This design was run with a modified .lib file in place of the original IHP SG13G2 PDK's. Gate delays, capacitances and power were changed (see the excerpt below), so these are not the results of the original IHP SG13G2. The PDK's .lef, .gds and wire RC files are unchanged.

File: config.mk
export PLATFORM = ihp-sg13g2
export DESIGN_NAME = axi4_lite_master
export DESIGN_NICKNAME = d
export VERILOG_FILES = /design/src/rtl/axi_lite_pkg.sv /design/src/rtl/axi_lite_wait_timer.sv /design/src/rtl/axi4_lite_master.sv
export SDC_FILE = /design/constraint.sdc
export NUM_CORES = 1
export LEC_CHECK = 0
export CORE_ASPECT_RATIO = 1.1
export CORE_UTILIZATION = 53
export DETAILED_ROUTE_END_ITERATION = 6
export DONT_BUFFER_PORTS = 1
export LIB_FILES = /design/modified/sg13g2_stdcell_typ_1p20V_25C.lib
export PLACE_DENSITY = 0.72
export REMOVE_ABC_BUFFERS = 1
export SLEW_MARGIN = 30
export SYNTH_ARGS = -nofsm -noshare
export SYNTH_HDL_FRONTEND = slang
export SYNTH_SLANG_ARGS = --single-unit
export TNS_END_PERCENT = 10
File: constraint.sdc
create_clock -name ACLK -period 2.2 [get_ports ACLK]
set_input_delay 0 -clock ACLK [delete_from_list [all_inputs] [get_ports ACLK]]
set_output_delay 0 -clock ACLK [all_outputs]
set_load 0.01 [all_outputs]
File: src/rtl/axi_lite_pkg.sv
// Shared AXI4-Lite definitions: response codes and the master FSM state encoding.
package axi_lite_pkg;

    localparam logic [1:0] RESP_OKAY   = 2'b00;
    localparam logic [1:0] RESP_EXOKAY = 2'b01;
    localparam logic [1:0] RESP_SLVERR = 2'b10;
    localparam logic [1:0] RESP_DECERR = 2'b11;

    typedef enum logic [2:0] {
        ST_IDLE,
        ST_WR_REQ,
        ST_WR_RESP,
        ST_RD_REQ,
        ST_RD_DATA,
        ST_RSP
    } mst_state_e;

endpackage

File: src/rtl/axi_lite_wait_timer.sv
// Channel-wait counter for the AXI4-Lite master; flags expiry on the cycle the
// wait would reach TIMEOUT_CYCLES so the master can abort on that edge.
module axi_lite_wait_timer #(
    parameter int TIMEOUT_CYCLES = 256
) (
    input  logic clk_i,
    input  logic rst_i,
    input  logic clear_i,
    input  logic en_i,
    output logic expired_o
);

    logic [15:0] count_q, count_d;

    always_comb begin
        count_d = count_q;
        if (clear_i) begin
            count_d = '0;
        end else if (en_i) begin
            count_d = count_q + 16'd1;
        end
    end

    always_ff @(posedge clk_i) begin
        if (rst_i) begin
            count_q <= '0;
        end else begin
            count_q <= count_d;
        end
    end

    // A progressing channel (clear) always wins over expiry in the same cycle.
    assign expired_o = en_i && !clear_i && (count_q == 16'(TIMEOUT_CYCLES - 1));

endmodule

File: src/rtl/axi4_lite_master.sv
// AXI4-Lite initiator: one command in flight, every BRESP/RRESP returned.
// Optional channel-wait abort enabled by defining AXI4_LITE_MASTER_TIMEOUT_EN.
module axi4_lite_master
    import axi_lite_pkg::*;
#(
    parameter int ADDR_W         = 32,
    parameter int DATA_W         = 32,
    parameter int TIMEOUT_CYCLES = 256
) (
    input  logic                ACLK,
    input  logic                ARESET,
    input  logic                cmd_valid,
    output logic                cmd_ready,
    input  logic                cmd_write,
    input  logic [ADDR_W-1:0]   cmd_addr,
    input  logic [DATA_W-1:0]   cmd_wdata,
    input  logic [DATA_W/8-1:0] cmd_wstrb,
    output logic                rsp_valid,
    input  logic                rsp_ready,
    output logic [DATA_W-1:0]   rsp_rdata,
    output logic [1:0]          rsp_resp,
    output logic                rsp_timeout,
    output logic [ADDR_W-1:0]   AWADDR,
    output logic                AWVALID,
    input  logic                AWREADY,
    output logic [DATA_W-1:0]   WDATA,
    output logic [DATA_W/8-1:0] WSTRB,
    output logic                WVALID,
    input  logic                WREADY,
    input  logic [1:0]          BRESP,
    input  logic                BVALID,
    output logic                BREADY,
    output logic [ADDR_W-1:0]   ARADDR,
    output logic                ARVALID,
    input  logic                ARREADY,
    input  logic [DATA_W-1:0]   RDATA,
    input  logic [1:0]          RRESP,
    input  logic                RVALID,
    output logic                RREADY
);

    if (TIMEOUT_CYCLES < 1 || TIMEOUT_CYCLES > 65535) begin : g_bad_timeout
        $error("axi4_lite_master: TIMEOUT_CYCLES must be within 1..65535");
    end

    mst_state_e          state_q;
    logic                awvalid_q, wvalid_q, bready_q, arvalid_q, rready_q;
    logic                aw_done_q, w_done_q;
    logic [ADDR_W-1:0]   awaddr_q, araddr_q;
    logic [DATA_W-1:0]   wdata_q, rsp_rdata_q;
    logic [DATA_W/8-1:0] wstrb_q;
    logic                rsp_valid_q;
    logic [1:0]          rsp_resp_q;

    logic aw_hs, w_hs, b_hs, ar_hs, r_hs, wr_req_done;

    assign aw_hs       = awvalid_q && AWREADY;
    assign w_hs        = wvalid_q && WREADY;
    assign b_hs        = bready_q && BVALID;
    assign ar_hs       = arvalid_q && ARREADY;
    assign r_hs        = rready_q && RVALID;
    assign wr_req_done = (state_q == ST_WR_REQ) && (aw_done_q || aw_hs) && (w_done_q || w_hs);

`ifdef AXI4_LITE_MASTER_TIMEOUT_EN
    logic waiting, tmr_clear, tmr_expired, rsp_timeout_q;

    assign waiting   = (state_q == ST_WR_REQ) || (state_q == ST_WR_RESP) ||
                       (state_q == ST_RD_REQ) || (state_q == ST_RD_DATA);
    // Any state-advancing handshake restarts the wait for the next channel.
    assign tmr_clear = !waiting || wr_req_done || b_hs || ar_hs || r_hs;

    axi_lite_wait_timer #(
        .TIMEOUT_CYCLES(TIMEOUT_CYCLES)
    ) u_wait_timer (
        .clk_i    (ACLK),
        .rst_i    (ARESET),
        .clear_i  (tmr_clear),
        .en_i     (waiting),
        .expired_o(tmr_expired)
    );

    assign rsp_timeout = rsp_timeout_q;
`else
    assign rsp_timeout = 1'b0;
`endif

    assign cmd_ready = (state_q == ST_IDLE) && !ARESET;

    always_ff @(posedge ACLK) begin
        if (ARESET) begin
            state_q     <= ST_IDLE;
            awvalid_q   <= 1'b0;
            wvalid_q    <= 1'b0;
            bready_q    <= 1'b0;
            arvalid_q   <= 1'b0;
            rready_q    <= 1'b0;
            aw_done_q   <= 1'b0;
            w_done_q    <= 1'b0;
            awaddr_q    <= '0;
            araddr_q    <= '0;
            wdata_q     <= '0;
            wstrb_q     <= '0;
            rsp_valid_q <= 1'b0;
            rsp_rdata_q <= '0;
            rsp_resp_q  <= RESP_OKAY;
`ifdef AXI4_LITE_MASTER_TIMEOUT_EN
            rsp_timeout_q <= 1'b0;
`endif
        end else begin
            case (state_q)
                ST_IDLE: begin
                    if (cmd_valid && cmd_ready) begin
                        if (cmd_write) begin
                            awaddr_q  <= cmd_addr;
                            wdata_q   <= cmd_wdata;
                            wstrb_q   <= cmd_wstrb;
                            awvalid_q <= 1'b1;
                            wvalid_q  <= 1'b1;
                            aw_done_q <= 1'b0;
                            w_done_q  <= 1'b0;
                            state_q   <= ST_WR_REQ;
                        end else begin
                            araddr_q  <= cmd_addr;
                            arvalid_q <= 1'b1;
                            state_q   <= ST_RD_REQ;
                        end
                    end
                end
                ST_WR_REQ: begin
                    if (aw_hs) begin
                        awvalid_q <= 1'b0;
                        aw_done_q <= 1'b1;
                    end
                    if (w_hs) begin
                        wvalid_q <= 1'b0;
                        w_done_q <= 1'b1;
                    end
                    if (wr_req_done) begin
                        bready_q <= 1'b1;
                        state_q  <= ST_WR_RESP;
                    end
                end
                ST_WR_RESP: begin
                    if (b_hs) begin
                        bready_q    <= 1'b0;
                        rsp_resp_q  <= BRESP;
                        rsp_rdata_q <= '0;
                        rsp_valid_q <= 1'b1;
                        state_q     <= ST_RSP;
                    end
                end
                ST_RD_REQ: begin
                    if (ar_hs) begin
                        arvalid_q <= 1'b0;
                        rready_q  <= 1'b1;
                        state_q   <= ST_RD_DATA;
                    end
                end
                ST_RD_DATA: begin
                    if (r_hs) begin
                        rready_q    <= 1'b0;
                        rsp_resp_q  <= RRESP;
                        rsp_rdata_q <= RDATA;
                        rsp_valid_q <= 1'b1;
                        state_q     <= ST_RSP;
                    end
                end
                ST_RSP: begin
                    if (rsp_ready) begin
                        rsp_valid_q <= 1'b0;
`ifdef AXI4_LITE_MASTER_TIMEOUT_EN
                        rsp_timeout_q <= 1'b0;
`endif
                        state_q     <= ST_IDLE;
                    end
                end
                default: state_q <= ST_IDLE;
            endcase
`ifdef AXI4_LITE_MASTER_TIMEOUT_EN
            // Debug abort: deliberately drops VALIDs before their handshake.
            if (tmr_expired) begin
                awvalid_q     <= 1'b0;
                wvalid_q      <= 1'b0;
                bready_q      <= 1'b0;
                arvalid_q     <= 1'b0;
                rready_q      <= 1'b0;
                rsp_valid_q   <= 1'b1;
                rsp_resp_q    <= RESP_SLVERR;
                rsp_rdata_q   <= '0;
                rsp_timeout_q <= 1'b1;
                state_q       <= ST_RSP;
            end
`endif
        end
    end

    assign AWADDR    = awaddr_q;
    assign AWVALID   = awvalid_q;
    assign WDATA     = wdata_q;
    assign WSTRB     = wstrb_q;
    assign WVALID    = wvalid_q;
    assign BREADY    = bready_q;
    assign ARADDR    = araddr_q;
    assign ARVALID   = arvalid_q;
    assign RREADY    = rready_q;
    assign rsp_valid = rsp_valid_q;
    assign rsp_rdata = rsp_rdata_q;
    assign rsp_resp  = rsp_resp_q;

endmodule

File: ihp-sg13g2_excerpts/config.mk
# Excerpt of ihp-sg13g2/config.mk
# The design's config.mk overrides what is set with ?=.
export DONT_USE_CELLS += \
sg13g2_lgcp_1 \
sg13g2_sighold \
sg13g2_slgcp_1 \
sg13g2_dfrbp_2
export CORE_MARGIN ?= 17.5
export PLACE_DENSITY ?= 0.65
export MIN_ROUTING_LAYER    ?= Metal2
export MAX_ROUTING_LAYER    ?= Metal5
File: ihp-sg13g2_excerpts/tech.lef
# Excerpt of ihp-sg13g2/lef/sg13g2_tech.lef
LAYER Metal1
  TYPE ROUTING ;
  DIRECTION HORIZONTAL ;
  PITCH 0.42 ;
  WIDTH 0.16 ;
END Metal1
LAYER Metal2
  TYPE ROUTING ;
  DIRECTION VERTICAL ;
  PITCH 0.48 ;
  WIDTH 0.20 ;
END Metal2
LAYER Metal3
  TYPE ROUTING ;
  DIRECTION HORIZONTAL ;
  PITCH 0.42 ;
  WIDTH 0.20 ;
END Metal3
LAYER Metal4
  TYPE ROUTING ;
  DIRECTION VERTICAL ;
  PITCH 0.48 ;
  WIDTH 0.20 ;
END Metal4
LAYER Metal5
  TYPE ROUTING ;
  DIRECTION HORIZONTAL ;
  PITCH 0.42 ;
  WIDTH 0.20 ;
END Metal5
# Excerpt of ihp-sg13g2/lef/sg13g2_stdcell.lef
SITE CoreSite
  CLASS CORE ;
  SIZE 0.48 BY 3.78 ;
END CoreSite
File: ihp-sg13g2_excerpts/setRC.tcl
# Excerpt of ihp-sg13g2/setRC.tcl
# kohm/um and pF/um, for estimates until the routed wires are extracted.
set_layer_rc -layer Metal2 -resistance 2.53519E-03 -capacitance 1.69121E-04
set_layer_rc -layer Metal3 -resistance 1.54329E-03 -capacitance 1.82832E-04
set_layer_rc -layer Metal4 -resistance 6.31424E-04 -capacitance 1.66454E-04
set_layer_rc -layer Metal5 -resistance 6.84051E-04 -capacitance 8.57431E-05
set_wire_rc -signal -resistance 2.07259E-03 -capacitance 1.73072E-04
set_wire_rc -clock -resistance 2.48603E-03 -capacitance 1.44812E-04
File: ihp-sg13g2_excerpts/modified/cells.lib
/* modified .lib (not the original values) */
/* An excerpt, not the whole library; the values are the modified ones that the flow read. Cells:
   for some kinds of gate, the type with the most total area after synthesis of run 1. Some cells of
   the worst setup path after layout of run 1 are included. Some of that path's arcs have their
   delay table, with only the index points near the path's slews and loads. Further tables are
   examples, with their first few index points only. Other cells, attributes and tables are omitted.
   */
/* /design/modified/sg13g2_stdcell_typ_1p20V_25C.lib (modified) */
library (sg13g2_stdcell_typ_1p20V_25C) {
  delay_model : table_lookup;
  capacitive_load_unit (1,pf);
  leakage_power_unit : "1pW";
  time_unit : "1ns";
  voltage_unit : "1V";
  nom_voltage : 1.2;
  power_lut_template (POWER_7x7ds1) {
    variable_1 : input_transition_time;
    variable_2 : total_output_net_capacitance;
  }
  lu_table_template (TIMING_DELAY_7x7ds1) {
    variable_1 : input_net_transition;
    variable_2 : total_output_net_capacitance;
  }
  power_lut_template (passive_POWER_7x1ds1) {
    variable_1 : input_transition_time;
  }
  cell (sg13g2_a21oi_1) {
    area : 9.072;
    cell_leakage_power : 131.649;
    pin (Y) {
      direction : "output";
      function : "!((A1*A2)+B1)";
      timing () {
        related_pin : "A1";
        timing_sense : negative_unate;
        timing_type : combinational;
        cell_rise (TIMING_DELAY_7x7ds1) {
          index_1 ("0.0186, 0.0966");
          index_2 ("0.0234, 0.039");
          values ( \
            "0.0982867, 0.147805", \
            "0.116139, 0.16589" \
          );
        }
      }
      internal_power () {
        related_pin : "B1";
        rise_power (POWER_7x7ds1) {
          index_1 ("0.0186, 0.0966, 0.174");
          index_2 ("0.001, 0.0234");
          values ( \
            "0.00156539, 0.00187772", \
            "0.0015239, 0.00170401", \
            "0.0016314, 0.00165057" \
          );
        }
      }
    }
    pin (A1) {
      direction : "input";
      capacitance : 0.00268239;
    }
    pin (A2) {
      direction : "input";
      capacitance : 0.00271405;
    }
    pin (B1) {
      direction : "input";
      capacitance : 0.00256168;
    }
  }
  cell (sg13g2_and2_1) {
    area : 9.072;
    cell_leakage_power : 261.459;
    pin (X) {
      direction : "output";
      function : "(A*B)";
      timing () {
        related_pin : "A";
        timing_sense : positive_unate;
        timing_type : combinational;
        cell_rise (TIMING_DELAY_7x7ds1) {
          index_1 ("0.0186, 0.0966");
          index_2 ("0.001, 0.0234");
          values ( \
            "0.0497231, 0.101311", \
            "0.0738654, 0.126184" \
          );
        }
      }
    }
    pin (A) {
      direction : "input";
      capacitance : 0.00188149;
    }
    pin (B) {
      direction : "input";
      capacitance : 0.00187673;
    }
  }
  cell (sg13g2_buf_1) {
    area : 7.2576;
    cell_leakage_power : 140.103;
    pin (X) {
      direction : "output";
      function : "A";
      timing () {
        related_pin : "A";
        timing_sense : positive_unate;
        timing_type : combinational;
        cell_rise (TIMING_DELAY_7x7ds1) {
          index_1 ("0.0186, 0.0966, 0.174");
          index_2 ("0.0234, 0.039, 0.0648");
          values ( \
            "0.0668827, 0.0921568, 0.133875", \
            "0.0865522, 0.111867, 0.15352", \
            "0.0990518, 0.124319, 0.166042" \
          );
        }
      }
    }
    pin (A) {
      direction : "input";
      capacitance : 0.00162964;
    }
  }
  cell (sg13g2_dfrbpq_1) {
    area : 48.9888;
    cell_leakage_power : 694.302;
    pin (Q) {
      direction : "output";
      function : "IQ";
      timing () {
        related_pin : "CLK";
        timing_sense : non_unate;
        timing_type : rising_edge;
        cell_rise (TIMING_DELAY_7x7ds1) {
          index_1 ("0.0186, 0.0966");
          index_2 ("0.001, 0.0234");
          values ( \
            "0.0984766, 0.13958", \
            "0.122146, 0.163612" \
          );
        }
      }
    }
    pin (CLK) {
      direction : "input";
      capacitance : 0.00204956;
      internal_power () {
        rise_power (passive_POWER_7x1ds1) {
          index_1 ("0.0186, 0.0966");
          values ( \
            "0.0086165, 0.00831519" \
          );
        }
      }
    }
    pin (D) {
      direction : "input";
      capacitance : 0.00105052;
    }
    pin (RESET_B) {
      direction : "input";
      capacitance : 0.00376413;
    }
    ff (IQ,IQN) {
      clear : "RESET_B'";
      clocked_on : "CLK";
      next_state : "D";
    }
  }
  cell (sg13g2_inv_1) {
    area : 5.4432;
    cell_leakage_power : 156.878;
    pin (Y) {
      direction : "output";
      function : "!(A)";
      timing () {
        related_pin : "A";
        timing_sense : negative_unate;
        timing_type : combinational;
        cell_rise (TIMING_DELAY_7x7ds1) {
          index_1 ("0.0186, 0.0966");
          index_2 ("0.001, 0.0234, 0.039");
          values ( \
            "0.0176856, 0.0730113, 0.110198", \
            "0.0342567, 0.109546, 0.148214" \
          );
        }
      }
    }
    pin (A) {
      direction : "input";
      capacitance : 0.00217926;
    }
  }
  cell (sg13g2_mux2_1) {
    area : 18.144;
    cell_leakage_power : 465.581;
    pin (X) {
      direction : "output";
      function : "(!S*A0)+(S*A1)";
      timing () {
        related_pin : "A0";
        timing_sense : positive_unate;
        timing_type : combinational;
        cell_rise (TIMING_DELAY_7x7ds1) {
          index_1 ("0.0186, 0.0966");
          index_2 ("0.001, 0.0234");
          values ( \
            "0.0528785, 0.100146", \
            "0.0766482, 0.124138" \
          );
        }
      }
    }
    pin (A0) {
      direction : "input";
      capacitance : 0.00219663;
    }
    pin (A1) {
      direction : "input";
      capacitance : 0.00227884;
    }
    pin (S) {
      direction : "input";
      capacitance : 0.00398974;
    }
  }
  cell (sg13g2_nand2_1) {
    area : 7.2576;
    cell_leakage_power : 114.556;
    pin (Y) {
      direction : "output";
      function : "!(A*B)";
      timing () {
        related_pin : "A";
        timing_sense : negative_unate;
        timing_type : combinational;
        cell_rise (TIMING_DELAY_7x7ds1) {
          index_1 ("0.0186, 0.0966, 0.174");
          index_2 ("0.001, 0.0234, 0.039");
          values ( \
            "0.0136308, 0.0521162, 0.0780576", \
            "0.0262234, 0.0777078, 0.104575", \
            "0.0325076, 0.0979848, 0.12806" \
          );
        }
      }
      internal_power () {
        related_pin : "B";
        rise_power (POWER_7x7ds1) {
          index_1 ("0.0186, 0.0966, 0.174");
          index_2 ("0.001, 0.0234");
          values ( \
            "0.00210997, 0.00226955", \
            "0.00194495, 0.00212231", \
            "0.00207079, 0.0020556" \
          );
        }
      }
    }
    pin (A) {
      direction : "input";
      capacitance : 0.00277049;
    }
    pin (B) {
      direction : "input";
      capacitance : 0.002859;
    }
  }
  cell (sg13g2_nor2_1) {
    area : 7.2576;
    cell_leakage_power : 136.824;
    pin (Y) {
      direction : "output";
      function : "!(A+B)";
    }
    pin (A) {
      direction : "input";
      capacitance : 0.00234132;
    }
    pin (B) {
      direction : "input";
      capacitance : 0.00224768;
    }
  }
  cell (sg13g2_nor2b_1) {
    area : 9.072;
    pin (Y) {
      direction : "output";
      function : "!(A+!B_N)";
      timing () {
        related_pin : "B_N";
        timing_sense : positive_unate;
        timing_type : combinational;
        cell_rise (TIMING_DELAY_7x7ds1) {
          index_1 ("0.0186, 0.0966");
          index_2 ("0.001, 0.0234");
          values ( \
            "0.0424155, 0.119887", \
            "0.0622031, 0.139821" \
          );
        }
      }
    }
    pin (A) {
      direction : "input";
      capacitance : 0.00225108;
    }
    pin (B_N) {
      direction : "input";
      capacitance : 0.00174477;
    }
  }
  cell (sg13g2_o21ai_1) {
    area : 9.072;
    cell_leakage_power : 278.608;
    pin (Y) {
      direction : "output";
      function : "!((A1+A2)*B1)";
      timing () {
        related_pin : "A1";
        timing_sense : negative_unate;
        timing_type : combinational;
        cell_rise (TIMING_DELAY_7x7ds1) {
          index_1 ("0.0186, 0.0966");
          index_2 ("0.001, 0.0234");
          values ( \
            "0.0621626, 0.207973", \
            "0.0886739, 0.23811" \
          );
        }
      }
    }
    pin (A1) {
      direction : "input";
      capacitance : 0.00310183;
    }
    pin (A2) {
      direction : "input";
      capacitance : 0.00307335;
    }
    pin (B1) {
      direction : "input";
      capacitance : 0.00295286;
    }
  }
  cell (sg13g2_or2_2) {
    area : 10.8864;
    cell_leakage_power : 189.974;
    pin (X) {
      direction : "output";
      function : "(A+B)";
      timing () {
        related_pin : "A";
        timing_sense : positive_unate;
        timing_type : combinational;
        cell_rise (TIMING_DELAY_7x7ds1) {
          index_1 ("0.0186, 0.0966");
          index_2 ("0.001, 0.0468, 0.078");
          values ( \
            "0.0565908, 0.117459, 0.154565", \
            "0.0919037, 0.153425, 0.190516" \
          );
        }
      }
    }
    pin (A) {
      direction : "input";
      capacitance : 0.00228416;
    }
    pin (B) {
      direction : "input";
      capacitance : 0.00212378;
    }
  }
  cell (sg13g2_tiehi) {
    area : 7.2576;
    cell_leakage_power : 72.5826;
    pin (L_HI) {
      direction : "output";
      function : "1";
    }
  }
}
(results with the modified .lib)
# == After elaboration in Yosys (flattened, before gate mapping) ==
# Index checks and enable logic that the tools add are counted.
# totals
regBits,145
in_bits,114
out_inout_bits,142
elab_cells,100
# classes
n_eq_ne,15
muxes,40
n_bitwise,1
reduce_logical,29
# op_table
cell,n
$mux 32,2
$pmux 32 s2,1
$mux 1,18
$mux 3,6
$ne 2x2->1 const B,9
$pmux 3 s6,1
$reduce_and 4->1,4
$reduce_and 3->1,5
$pmux 1 s2,7
$reduce_bool 2->1,5
$logic_and 1x1->1,9
$eq 3x2->1 const B,2
$eq 3x3->1 const B,2
$mux 2,3
$reduce_and 6->1,1
$pmux 2 s2,1
$eq 3x1->1 const B,1
$logic_not 3->1,1
$pmux 1 s3,1
$reduce_bool 3->1,1
$logic_or 1x1->1,2
$ne 2x1->1 const B,1
$logic_not 1->1,1
$not 1->1,1

# == Logic depth before layout (Yosys ltp) ==
# Gate-level depths: netlist of run 1.
# depth
ltp_word,6
depth_mapped,8
depth_no_buf,5

# == Least setup slack after synthesis of run 1 ==
# OpenSTA, ideal clock, no wires.
# synth_timing
path_kind,register to register
startpoint,register state_q[2]
endpoint,register state_q[1]
setup_ns,0.074
arrival_ns,0.624
t_required_ns,2.126
slack_ns,1.501
path_stages_with_launch,7
n_path_buf,1
period_less_slack_ns,0.699
cell_sequence,dfrbpq_1 buf_16 or2_2 or2_1 o21ai_1 or4_1 a21oi_1
# synth_via
elab_chain_cells,5
word_cells_on_any_way,18
classes_between,11 x eq/ne; 1 x mux; 6 x reduce/logical
# synth_rtl
element,line_no,source
from (decl),axi4_lite_master.sv:46,mst_state_e state_q;
from (signal assigned),axi4_lite_master.sv:91,state_q <= ST_IDLE;
from (signal assigned),axi4_lite_master.sv:121,state_q <= ST_WR_REQ;
from (signal assigned),axi4_lite_master.sv:125,state_q <= ST_RD_REQ;
$eq 3x1->1 or $logic_not 3->1 (tied branches),"axi4_lite_master.sv:62, axi4_lite_master.sv:110, axi4_lite_master.sv:87",
$logic_and 1x1->1 (on tied branches),"axi4_lite_master.sv:62, axi4_lite_master.sv:87",
$logic_and 1x1->1 (on tied branches),"axi4_lite_master.sv:62, axi4_lite_master.sv:112",
$ne 2x2->1 (no line) or $ne 2x1->1 (tied branches),-,
$reduce_and 6->1 (no line),-,
# Several ways; a longest one is shown, not always the timed one.
# A chain may end at the register's enable or synchronous reset.

# == Worst setup path after layout of run 1 ==
# layout_timing
startpoint,register state_q[1]
endpoint,register rsp_rdata_q[31] (netlist: rsp_rdata[31])
# layout_via
elab_chain_cells,3
word_cells_on_any_way,7
classes_between,4 x eq/ne; 1 x mux; 2 x reduce/logical
# layout_rtl
element,line_no,source
$eq 3x3->1 or $eq 3x2->1 (tied branches),axi4_lite_master.sv:110,case (state_q)
$ne 2x2->1 (no line) or $reduce_bool 2->1 (tied branches),-,
$reduce_and 3->1 (no line),-,
to (signal assigned),axi4_lite_master.sv:104,rsp_rdata_q <= '0;
to (signal assigned),axi4_lite_master.sv:147,rsp_rdata_q <= '0;
to (signal assigned),axi4_lite_master.sv:163,rsp_rdata_q <= RDATA;
to (decl),axi4_lite_master.sv:50,"logic [DATA_W-1:0] wdata_q, rsp_rdata_q;"
# Several ways; a longest one is shown, not always the timed one.

# == Cells and area after synthesis of run 1, for the excerpt's cell types ==
# synth_cell_usage
cell_type,n,area_um2
dfrbpq_1,145,7103.4
nand2_1,209,1516.8
a21oi_1,116,1052.4
buf_1,35,254.0
inv_1,34,185.1
nor2_1,13,94.3
nor2b_1,6,54.4
o21ai_1,6,54.4
mux2_1,2,36.3
or2_2,3,32.7
and2_1,1,9.1
tiehi,1,7.3
other types (11),74,793.5
total,645,11193.6

# == Cell delays on the worst setup path of the routed design of run 1 ==
# With extracted wires. A load is pins plus wire; the timer also models wire resistance, so a delay can differ from the table's value at that load.
# layout_launch
path_kind,register to register
launch_clock_arrival_ns,0.1682
# layout_path_arcs
cell_type,arc,edge_in_out,input_wire_delay_ns,input_transition_ns,fanout,load_pF,arc_delay_ns
dfrbpq_1,CLK -> Q,rise -> rise,0.0000,0.0126,5,0.0182,0.1280
buf_1,A -> X,rise -> rise,0.0001,0.0513,8,0.0299,0.0853
nor2b_1,B_N -> Y,rise -> rise,0.0003,0.0740,3,0.0121,0.0948
a21oi_1,A2 -> Y,rise -> fall,0.0001,0.0702,5,0.0282,0.1002
a21oi_1,A1 -> Y,fall -> rise,0.0006,0.0965,5,0.0350,0.1526
buf_1,A -> X,rise -> rise,0.0008,0.1695,7,0.0325,0.1127
buf_1,A -> X,rise -> rise,0.0005,0.0805,8,0.0393,0.1080
buf_1,A -> X,rise -> rise,0.0002,0.0960,8,0.0346,0.1041
a22oi_1,B1 -> Y,rise -> fall,0.0007,0.0850,1,0.0098,0.0559
inv_1,A -> Y,fall -> rise,0.0002,0.0460,1,0.0055,0.0359
# layout_path_end
arrival_ns,1.1491
t_required_ns,2.2948
slack_ns,1.1456

(results with the modified .lib)
==> impl_metrics.json, run 1 <==
{
  "ctsHtreeMaxLevel": 5,
  "wl_metal4_um": 1340,
  "routedLengthmetal2_um": 16300,
  "cts.clk_slew.worst_paths_ps": 10,
  "firstDrtPassIters": 5,
  "critPathKind": "reg2reg",
  "cts.path.max_buffers": 3,
  "cts_sinks": 145,
  "power_leakage_uw": 0.532,
  "floorplan.initialDensity_pct": 54.9,
  "hpwl_um": 19200,
  "nNetsFinal": 1090,
  "antenna_found_initial": 0,
  "drc_errors": 0,
  "tns_ps": 0,
  "vias": 5756,
  "first_global_vias": 5648,
  "syn_inst": 645,
  "end_kind": "flop",
  "io_buffers": 0,
  "power.density_nw_per_um2": 368,
  "clockRootBuffer": "buf_8",
  "core_sq_um": 20400,
  "syn-mean-instance-area_sq_um": 17.4,
  "crit_required_ps": 2290,
  "violations": "fanout limit",
  "start_kind": "flop",
  "status": "complete, but fails checks",
  "hold_class": "in2reg",
  "slew_violations": 0,
  "final_layout_size_suffix_gt1_share_pct": 5.26,
  "peakVddDrop_v": 0.0129,
  "yosysTopAreaCellShare_pct": 63.5,
  "yosys.area.top_type": "dfrbpq_1",
  "grt_usage_pct": 12.3,
  "globalplace.congestion": 0.602,
  "antenna-diode-count": 0,
  "die_h_um": 187,
  "ys_warn_count": 1,
  "vias_per_cell": 5.82,
  "ant_nets": 0,
  "ys_seq_area_share_pct": 63.5,
  "cap_violations": 0,
  "grt_start_max_net_pins": 110,
  "fin_util_pct": 78.0,
  "numCtsBuffers": 49,
  "nWellTaps": 0,
  "insertion_delay_ps": 170,
  "synthTopCellsByArea": "dfrbpq_1 63%, nand2_1 14%, a21oi_1 9.4%",
  "fillers": 771,
  "syn_to_final_growth_pct": 41.9,
  "dieArea_sq_um": 32500,
  "netlist_area_sq_um": 11200,
  "ff_latch_area_sq_um": 7100,
  "synth_cell_types": 23,
  "setup_viol": 0,
  "drtIter0Drc": 435,
  "slew_headroom_pct": 91.0,
  "synth_seq_cells": 145,
  "die_w_um": 174,
  "drv_fanout": 1,
  "dominantRegCellSynth": "dfrbpq_1",
  "multiInputGateArea_sq_um": 3480,
  "clock_skew_ps": 2.89,
  "period_needed_ps": 1050,
  "grt_pass1_wl_um": 45000,
  "pin_count": 256,
  "rows": 39,
  "avgRoutedWirePerCell_um": 31.3,
  "cp.arrival_ps": 1150,
  "cts_tree": "done",
  "cp_max_fo": 8,
  "post-synth-top-count-cell": "nand2_1",
  "metal3_length_um": 13300,
  "hold_viol": 0,
  "tightest_slew_ps": 225,
  "yosys-top-cells-count": "209 x nand2_1, 145 x dfrbpq_1, 116 x a21oi_1",
  "grt_setup_unrepaired": "no",
  "wl_um": 31000,
  "fmax_ghz": 0.948,
  "overflow": 0,
  "period_share_pct": 47.9
}
## through the flow
stage	cells	hold WS (ps)	power, uW	setup slack (ps)	cell area [sq um]
global placement	781	53.6	3590	1300	12100
floorplan	741	22.2	3440	980	11800
CTS	970	17.8	5790	994	15700
detailed placement	781	53.6	3610	1270	12100
finish	989	10.2	5850	1150	15900
global route	989	31.8	6070	1060	15900
## layout make-up
type / instances / share of cell area (%)
Sequential cell: 145 / 44.7
Multi-Input combinational cell: 416 / 21.9
Timing Repair Buffer: 184 / 15.5
Clock buffer: 49 / 9.47
Tie cell: 146 / 6.67
Inverter: 34 / 1.16
Clock inverter: 15 / 0.514
## report_power, final
part / switching, uW / internal [uW]
registers: 142 / 3000
clock network: 792 / 1280
logic: 399 / 240
## final timing paths
check	slack [ps]	startpoint	cells past startpoint	end
worst min register to register	170	aw_done_q$_SDFFE_PP0P_	2	aw_done_q$_SDFFE_PP0P_
worst max register to register	1150	state_q[1]$_SDFFE_PP0P_	9	rsp_rdata[31]$_SDFFE_PP0P_
worst min-delay path	10	ARESET	4	WVALID$_SDFFE_PP0P_
worst max-delay path	1150	state_q[1]$_SDFFE_PP0P_	9	rsp_rdata[31]$_SDFFE_PP0P_
## layer usage
metal / vias up / GRT usage [%] / part of all wire (%)
Metal1: 2761 / - / -
Metal5: - / 0 / 0
Metal4: 0 / 0.549 / 4.3
Metal2: 2783 / 32.3 / 53
Metal3: 212 / 18.2 / 43
## layout by cell type, fill, tap and decap left out
cell type	instances
buf_1	59
nand3_1	5
nor3_1	9
nor2_1	13
o21ai_1	6
tiehi	145
dlygate4sd3_1	125
or4_1	2
nand2b_1	4
nor2b_1	6
nand2_1	209
a21oi_1	116
nand3b_1	4
a22oi_1	33
or2_2	3
or2_1	2
dfrbpq_1	145
mux2_1	2
buf_8	33
inv_1	49
buf_16	16
tielo	1
and2_1	1
or3_1	1
## sequential cells by signal, summed over array words and instances (netlist names)
| signal | cells |
|---|---|
| w_done_q | 1 |
| AWADDR | 32 |
| WDATA | 32 |
| WVALID | 1 |
| rsp_rdata | 32 |
| rsp_valid | 1 |
| RREADY | 1 |
| ARVALID | 1 |
| WSTRB | 4 |
| rsp_resp | 2 |
| aw_done_q | 1 |
| state_q | 3 |
| ARADDR | 32 |
| AWVALID | 1 |
| BREADY | 1 |
## repair_timing
action	4_1_cts	5_1_grt
hold buffers	125	0
hold endpoints to repair	145	0
resized for setup	0	0
setup buffers	0	0
## cells by family (layout without fill, tap and decap cells)
kind of cell	count (synthesis)	in the layout	synth area share (%)
AND/OR/NAND/NOR	259	259	17.7
AO/OA/AOI/OAI	155	155	13.1
flip-flops	145	145	63.5
buffers and inverters	82	282	5.30
other	2	146	0.130
multiplexers	2	2	0.324
## worst max-delay path, stage by stage (launching register included)
cell      delay, ps
dfrbpq_1        130
buf_1            90
nor2b_1          90
a21oi_1         100
a21oi_1         150
buf_1           110
buf_1           110
buf_1           100
a22oi_1          60
inv_1            40
(Power assumes the default switching activity.)
==> run 2: changes to the inputs <==
==> constraint.sdc (replaced) <==
create_clock -name ACLK -period 1 [get_ports ACLK]
set_input_delay 0 -clock ACLK [delete_from_list [all_inputs] [get_ports ACLK]]
set_output_delay 0 -clock ACLK [all_outputs]
set_load 0.01 [all_outputs]
(results with the modified .lib)
==> impl_metrics.json, run 2 (synthesis gave the netlist of run 1 again) <==
{
  "use_metal4_pct": 0.796,
  "antenna_found_initial": 0,
  "p_seq_share_pct": 53.5,
  "r2r_start": "state_q[2]$_SDFFE_PP0P_",
  "drtIter0Drc": 478,
  "overflow": 0,
  "vias": 5905,
  "power_frac_clock_pct": 35.1,
  "fmax_ghz": 1.05,
  "fin_ws_ps": 51.6,
  "numCtsBuffers": 49,
  "ant_nets": 0,
  "core_sq_um": 20400,
  "hold_class": "in2reg",
  "slew_violations": 0,
  "hold_depth": 5,
  "holdPathEnd": "ARADDR[6]$_SDFFE_PP0P_",
  "final_layout_size_suffix_gt1_share_pct": 6.47,
  "grt_usage_pct": 12.4,
  "p_int_uw": 9960,
  "p_comb_share_pct": 11.4,
  "insertion_delay_ps": 170,
  "routedLengthmetal2_um": 16200,
  "r2r_setup_slack_ps": 50,
  "antenna-diode-count": 0,
  "firstDrtPassIters": 5,
  "final_cell_mix": "209 x nand2_1, 145 x dfrbpq_1, 145 x tiehi",
  "max_stage_delay_ps": 150,
  "postCtsSetupBuffers": 0,
  "clock_skew_ps": 4.79,
  "first_global_vias": 5595,
  "hpwl_um": 19500,
  "grt_start_max_net_pins": 107,
  "cp_max_fo": 8,
  "globalplace.congestion": 0.612,
  "fin_util_pct": 78.8,
  "clockRootBuffer": "buf_8",
  "grt_pass1_wl_um": 45100,
  "wl_metal4_um": 1650,
  "place_ws_ps": 124,
  "crit_required_ps": 1090,
  "cts_sinks": 145,
  "dpl_cell_area_sq_um": 12200,
  "start_kind": "flop",
  "rows": 39,
  "p_sw_uw": 2940,
  "r2r_cells": 8,
  "nWellTaps": 0,
  "setup_viol": 0,
  "path_cells": "nand2b_1 > nor3_1 > nor2b_2 > buf_1 > buf_1 > buf_1 > a22oi_1 > inv_1",
  "cts.clk_slew.worst_paths_ps": 10,
  "violations": "fanout limit",
  "die_h_um": 187,
  "power_leakage_uw": 0.530,
  "layout_commonest_cell": "nand2_1",
  "metal3_length_um": 13500,
  "drc_errors": 0,
  "ctsHtreeMaxLevel": 5,
  "cp.arrival_ps": 1040,
  "hold_viol": 0,
  "cts_tree": "done",
  "tightest_slew_ps": 230,
  "cts.path.max_buffers": 3,
  "final_cell_area_sq_um": 16100,
  "slew_headroom_pct": 90.8,
  "wl_um": 31300,
  "worst_hold_startpoint": "cmd_valid",
  "p_sw_share_pct": 22.8,
  "peakVddDrop_v": 0.0186,
  "avgRoutedWirePerCell_um": 31.2,
  "use_metal3_pct": 18.4,
  "metal2_usage_pct": 31.9,
  "status": "complete, but fails checks",
  "power.total_uw": 12900,
  "io_buffers": 0,
  "vias_per_cell": 5.88,
  "floorplan.initialDensity_pct": 54.9,
  "syn_to_final_growth_pct": 43.4,
  "drv_fanout": 1,
  "nNetsFinal": 1105,
  "gr-max-usage-layer": "Metal2",
  "end_kind": "flop",
  "critPathKind": "reg2reg",
  "power.density_nw_per_um2": 804,
  "cp_common_cell": "buf_1",
  "die_w_um": 174,
  "dieArea_sq_um": 32500,
  "grt_setup_unrepaired": "no",
  "cap_violations": 0,
  "worst_path_max_delay_cell": "dfrbpq_1",
  "period_needed_ps": 948,
  "reg2reg_to": "rsp_rdata[20]$_SDFFE_PP0P_",
  "pin_count": 256,
  "period_share_pct": 94.8
}
==> run 2: changes by cell type in the layout (fill, tap and decap cells not counted), moves of 2 or more <==
cell           previous run  this run
buf_2                     0         9
buf_1                    59        63
dlygate4sd3_1           125       127
nor3_1                    9         7
nor3_2                    0         2
==> run 2: power groups by stage <==
stage / logic, uW / clock network [uW] / registers [uW]
after global routing: 1630 / 4840 / 6940
after CTS: 1310 / 4530 / 6910
after detailed placement: 1060 / 0 / 6940
after global placement: 1010 / 0 / 6920
final: 1470 / 4530 / 6900
after floorplan: 739 / 0 / 6820
==> run 2: layer usage <==
metal / vias up / share of wire, %
Metal1: 2796 / -
Metal2: 2824 / 52
Metal3: 279 / 43
Metal4: 6 / 5.3
Metal5: - / 0.15
==> run 2: final cells by class <==
type / instances / area (sq um)
Sequential cell: 145 / 7100
Clock inverter: 15 / 81.6
Tie cell: 146 / 1060
Fill cell: 749 / 4330
Timing Repair Buffer: 199 / 2610
Inverter: 34 / 185
Clock buffer: 49 / 1500
Multi-Input combinational cell: 416 / 3510
==> run 2: worst max-delay path by stage <==
| stage | startpoint | to | slack (ps) | cells after the start |
|---|---|---|---|---|
| finish | state_q[2]$_SDFFE_PP0P_ | rsp_rdata[20]$_SDFFE_PP0P_ | 50 | 8 |
| global route | state_q[1]$_SDFFE_PP0P_ | AWADDR[29]$_SDFFE_PP0P_ | 2 | 9 |
| CTS | state_q[1]$_SDFFE_PP0P_ | ARADDR[24]$_SDFFE_PP0P_ | 10 | 9 |
| detailed placement | state_q[2]$_SDFFE_PP0P_ | rsp_rdata[20]$_SDFFE_PP0P_ | 120 | 8 |
| global placement | state_q[2]$_SDFFE_PP0P_ | rsp_rdata[22]$_SDFFE_PP0P_ | 210 | 8 |
| floorplan | state_q[1]$_SDFFE_PP0P_ | AWADDR[0]$_SDFFE_PP0P_ | -220 | 5 |
==> run 2: through the flow <==
| stage | hold WS, ps | TNS (ps) | cells |
|---|---|---|---|
| 5_1_grt | 16.7 | 0 | 1004 |
| 2_1_floorplan | 22.2 | -15880 | 741 |
| 3_3_place_gp | 54.7 | 0 | 794 |
| 3_5_place_dp | 59.3 | 0 | 794 |
| 4_1_cts | 0.226 | 0 | 983 |
| 6_report | 12.7 | 0 | 1004 |
==> run 2: what timing repair did <==
| action | CTS | global route |
|---|---|---|
| endpoints found under the hold margin | 145 | 1 |
| hold buffers | 125 | 2 |
| endpoints found under the setup margin | 0 | 14 |
| resized for setup | 0 | 10 |
==> run 2: worst max-delay path: cells and delay by family (launching register included) <==
family / cells / cell delay [ps]
buffers and inverters: 4 / 370
and+or+nand+nor: 3 / 280
DFF: 1 / 150
AOI/OAI and AO/OA: 1 / 60
==> run 3: changes to the inputs <==
--- a/config.mk
+++ b/config.mk
@@ -5,10 +5,11 @@
 export SDC_FILE = /design/constraint.sdc
 export NUM_CORES = 1
 export LEC_CHECK = 0
-export CORE_ASPECT_RATIO = 1.1
+export CORE_ASPECT_RATIO = 1.25
 export CORE_UTILIZATION = 53
 export DETAILED_ROUTE_END_ITERATION = 6
 export DONT_BUFFER_PORTS = 1
+export HOLD_SLACK_MARGIN = 0.06
 export LIB_FILES = /design/modified/sg13g2_stdcell_typ_1p20V_25C.lib
 export PLACE_DENSITY = 0.72
 export REMOVE_ABC_BUFFERS = 1
(results with the modified .lib)
==> impl_metrics.json, run 3 (synthesis gave the netlist of run 1 again) <==
{
  "max_stage_delay_ps": 140,
  "final_layout_size_suffix_gt1_share_pct": 6.98,
  "cts.path.max_buffers": 3,
  "p_comb_share_pct": 12.3,
  "p_int_uw": 10100,
  "power.density_nw_per_um2": 776,
  "setup_viol": 0,
  "die_h_um": 197,
  "vias": 6179,
  "slew_violations": 0,
  "dieArea_sq_um": 32600,
  "ant_nets": 0,
  "critical_path_depth": 9,
  "peakVddDrop_v": 0.0111,
  "crit_required_ps": 1100,
  "tightest_slew_ps": 240,
  "rows": 42,
  "hold_depth": 4,
  "cts_tree": "done",
  "p_sw_share_pct": 22.9,
  "cap_violations": 0,
  "cp_common_cell": "buf_1",
  "syn_to_final_growth_pct": 50.3,
  "critPathKind": "reg2reg",
  "ctsHtreeMaxLevel": 5,
  "fin_ws_ps": 23.9,
  "cts_sinks": 145,
  "grt_start_max_net_pins": 80,
  "wl_um": 32900,
  "cts.clk_slew.worst_paths_ps": 10,
  "p_sw_uw": 2990,
  "end_kind": "flop",
  "start_kind": "flop",
  "cp.arrival_ps": 1070,
  "hold_class": "in2reg",
  "clock_skew_ps": 7.23,
  "overflow": 0,
  "place_ws_ps": 125,
  "drv_fanout": 1,
  "first_global_vias": 5919,
  "fmax_ghz": 1.02,
  "final_cell_mix": "209 x nand2_1, 175 x dlygate4sd3_1, 145 x tiehi",
  "drtIter0Drc": 500,
  "clockRootBuffer": "buf_8",
  "slew_headroom_pct": 90.4,
  "hpwl_um": 19400,
  "violations": "fanout limit",
  "power.total_uw": 13100,
  "timing.hold.ws_ps": 22.4,
  "path_cells": "nor2b_1 > a21oi_2 > a21oi_2 > buf_2 > buf_1 > buf_1 > buf_1 > a22oi_1 > inv_1",
  "p_seq_share_pct": 53.0,
  "period_needed_ps": 976,
  "vias_per_cell": 5.91,
  "antenna-diode-count": 0,
  "pin_count": 256,
  "critical_path_buf_inv_count": 5,
  "status": "complete, but fails checks",
  "core_sq_um": 20600,
  "grt_usage_pct": 13.2,
  "antenna_found_initial": 0,
  "period_share_pct": 97.6,
  "power_leakage_uw": 0.514,
  "power_frac_clock_pct": 34.7,
  "critPathTopFamily": "buffers and inverters",
  "r2r_cells": 9,
  "numCtsBuffers": 49,
  "globalplace.congestion": 0.616,
  "firstDrtPassIters": 5,
  "cp_max_fo": 8,
  "nNetsFinal": 1147,
  "insertion_delay_ps": 170,
  "fillers": 681,
  "grt_pass1_wl_um": 47500,
  "avgRoutedWirePerCell_um": 31.5,
  "worst_path_max_delay_cell": "dfrbpq_1",
  "hold_viol": 0,
  "die_w_um": 165,
  "floorplan.initialDensity_pct": 54.4,
  "layout_commonest_cell": "nand2_1",
  "nWellTaps": 0,
  "drc_errors": 0,
  "grt_setup_unrepaired": "yes",
  "io_buffers": 0
}
## run 3: layer usage
layer | up-vias | routed length [um] | global-route usage, %
Metal5 | - | 5 | 0
Metal4 | 2 | 2030 | 0.587
Metal3 | 341 | 13900 | 19.2
Metal2 | 2952 | 17000 | 34.4
Metal1 | 2884 | - | -
## run 3: final cells by class
| cell class | count | area, sq um | share of cell area [%] |
|---|---|---|---|
| clock buffers | 49 | 1500 | 8.94 |
| clock inverters | 15 | 81.6 | 0.485 |
| inverters | 34 | 185 | 1.10 |
| multi-input cells | 416 | 3530 | 21.0 |
| flip-flops and latches | 145 | 7110 | 42.2 |
| tie cells | 146 | 1060 | 6.30 |
| repair buffers | 241 | 3360 | 20.0 |
## run 3: through the flow
step                utilization, %  TNS, ps  area [sq um]  cells
floorplan                        -   -15880         11800    741
CTS                           80.5        0         16600   1024
finish                        81.8        0         16800   1046
detailed placement            59.3        0         12200    789
global placement              59.3        0         12200    789
global route                  81.8    -27.0         16800   1046
## run 3: final timing paths
kind | start | end | slack (ps)
max reg2reg | state_q[1]$_SDFFE_PP0P_ | rsp_rdata[11]$_SDFFE_PP0P_ | 20
min reg2reg | aw_done_q$_SDFFE_PP0P_ | aw_done_q$_SDFFE_PP0P_ | 170
min | ARESET | rsp_rdata[10]$_SDFFE_PP0P_ | 20
max | state_q[1]$_SDFFE_PP0P_ | rsp_rdata[11]$_SDFFE_PP0P_ | 20
## run 3: repair_timing
action                                  4_1_cts  5_1_grt
setup buffers                                 0        5
hold buffers                                171        4
endpoints found under the hold margin       145       12
endpoints found under the setup margin        0       55
resized for setup                             0       16
## run 3: worst min-delay path, cell delays in order
cell,delay [ps]
a21oi_2,20
buf_2,60
a22oi_1,50
inv_1,30
## run 3: power by group through the flow
stage	clock, uW	combinational [uW]	sequential (uW)
after global routing	4830	1770	6950
after CTS	4510	1400	6910
final	4530	1610	6920
after global placement	0	990	6920
after floorplan	0	739	6820
after detailed placement	0	1050	6930
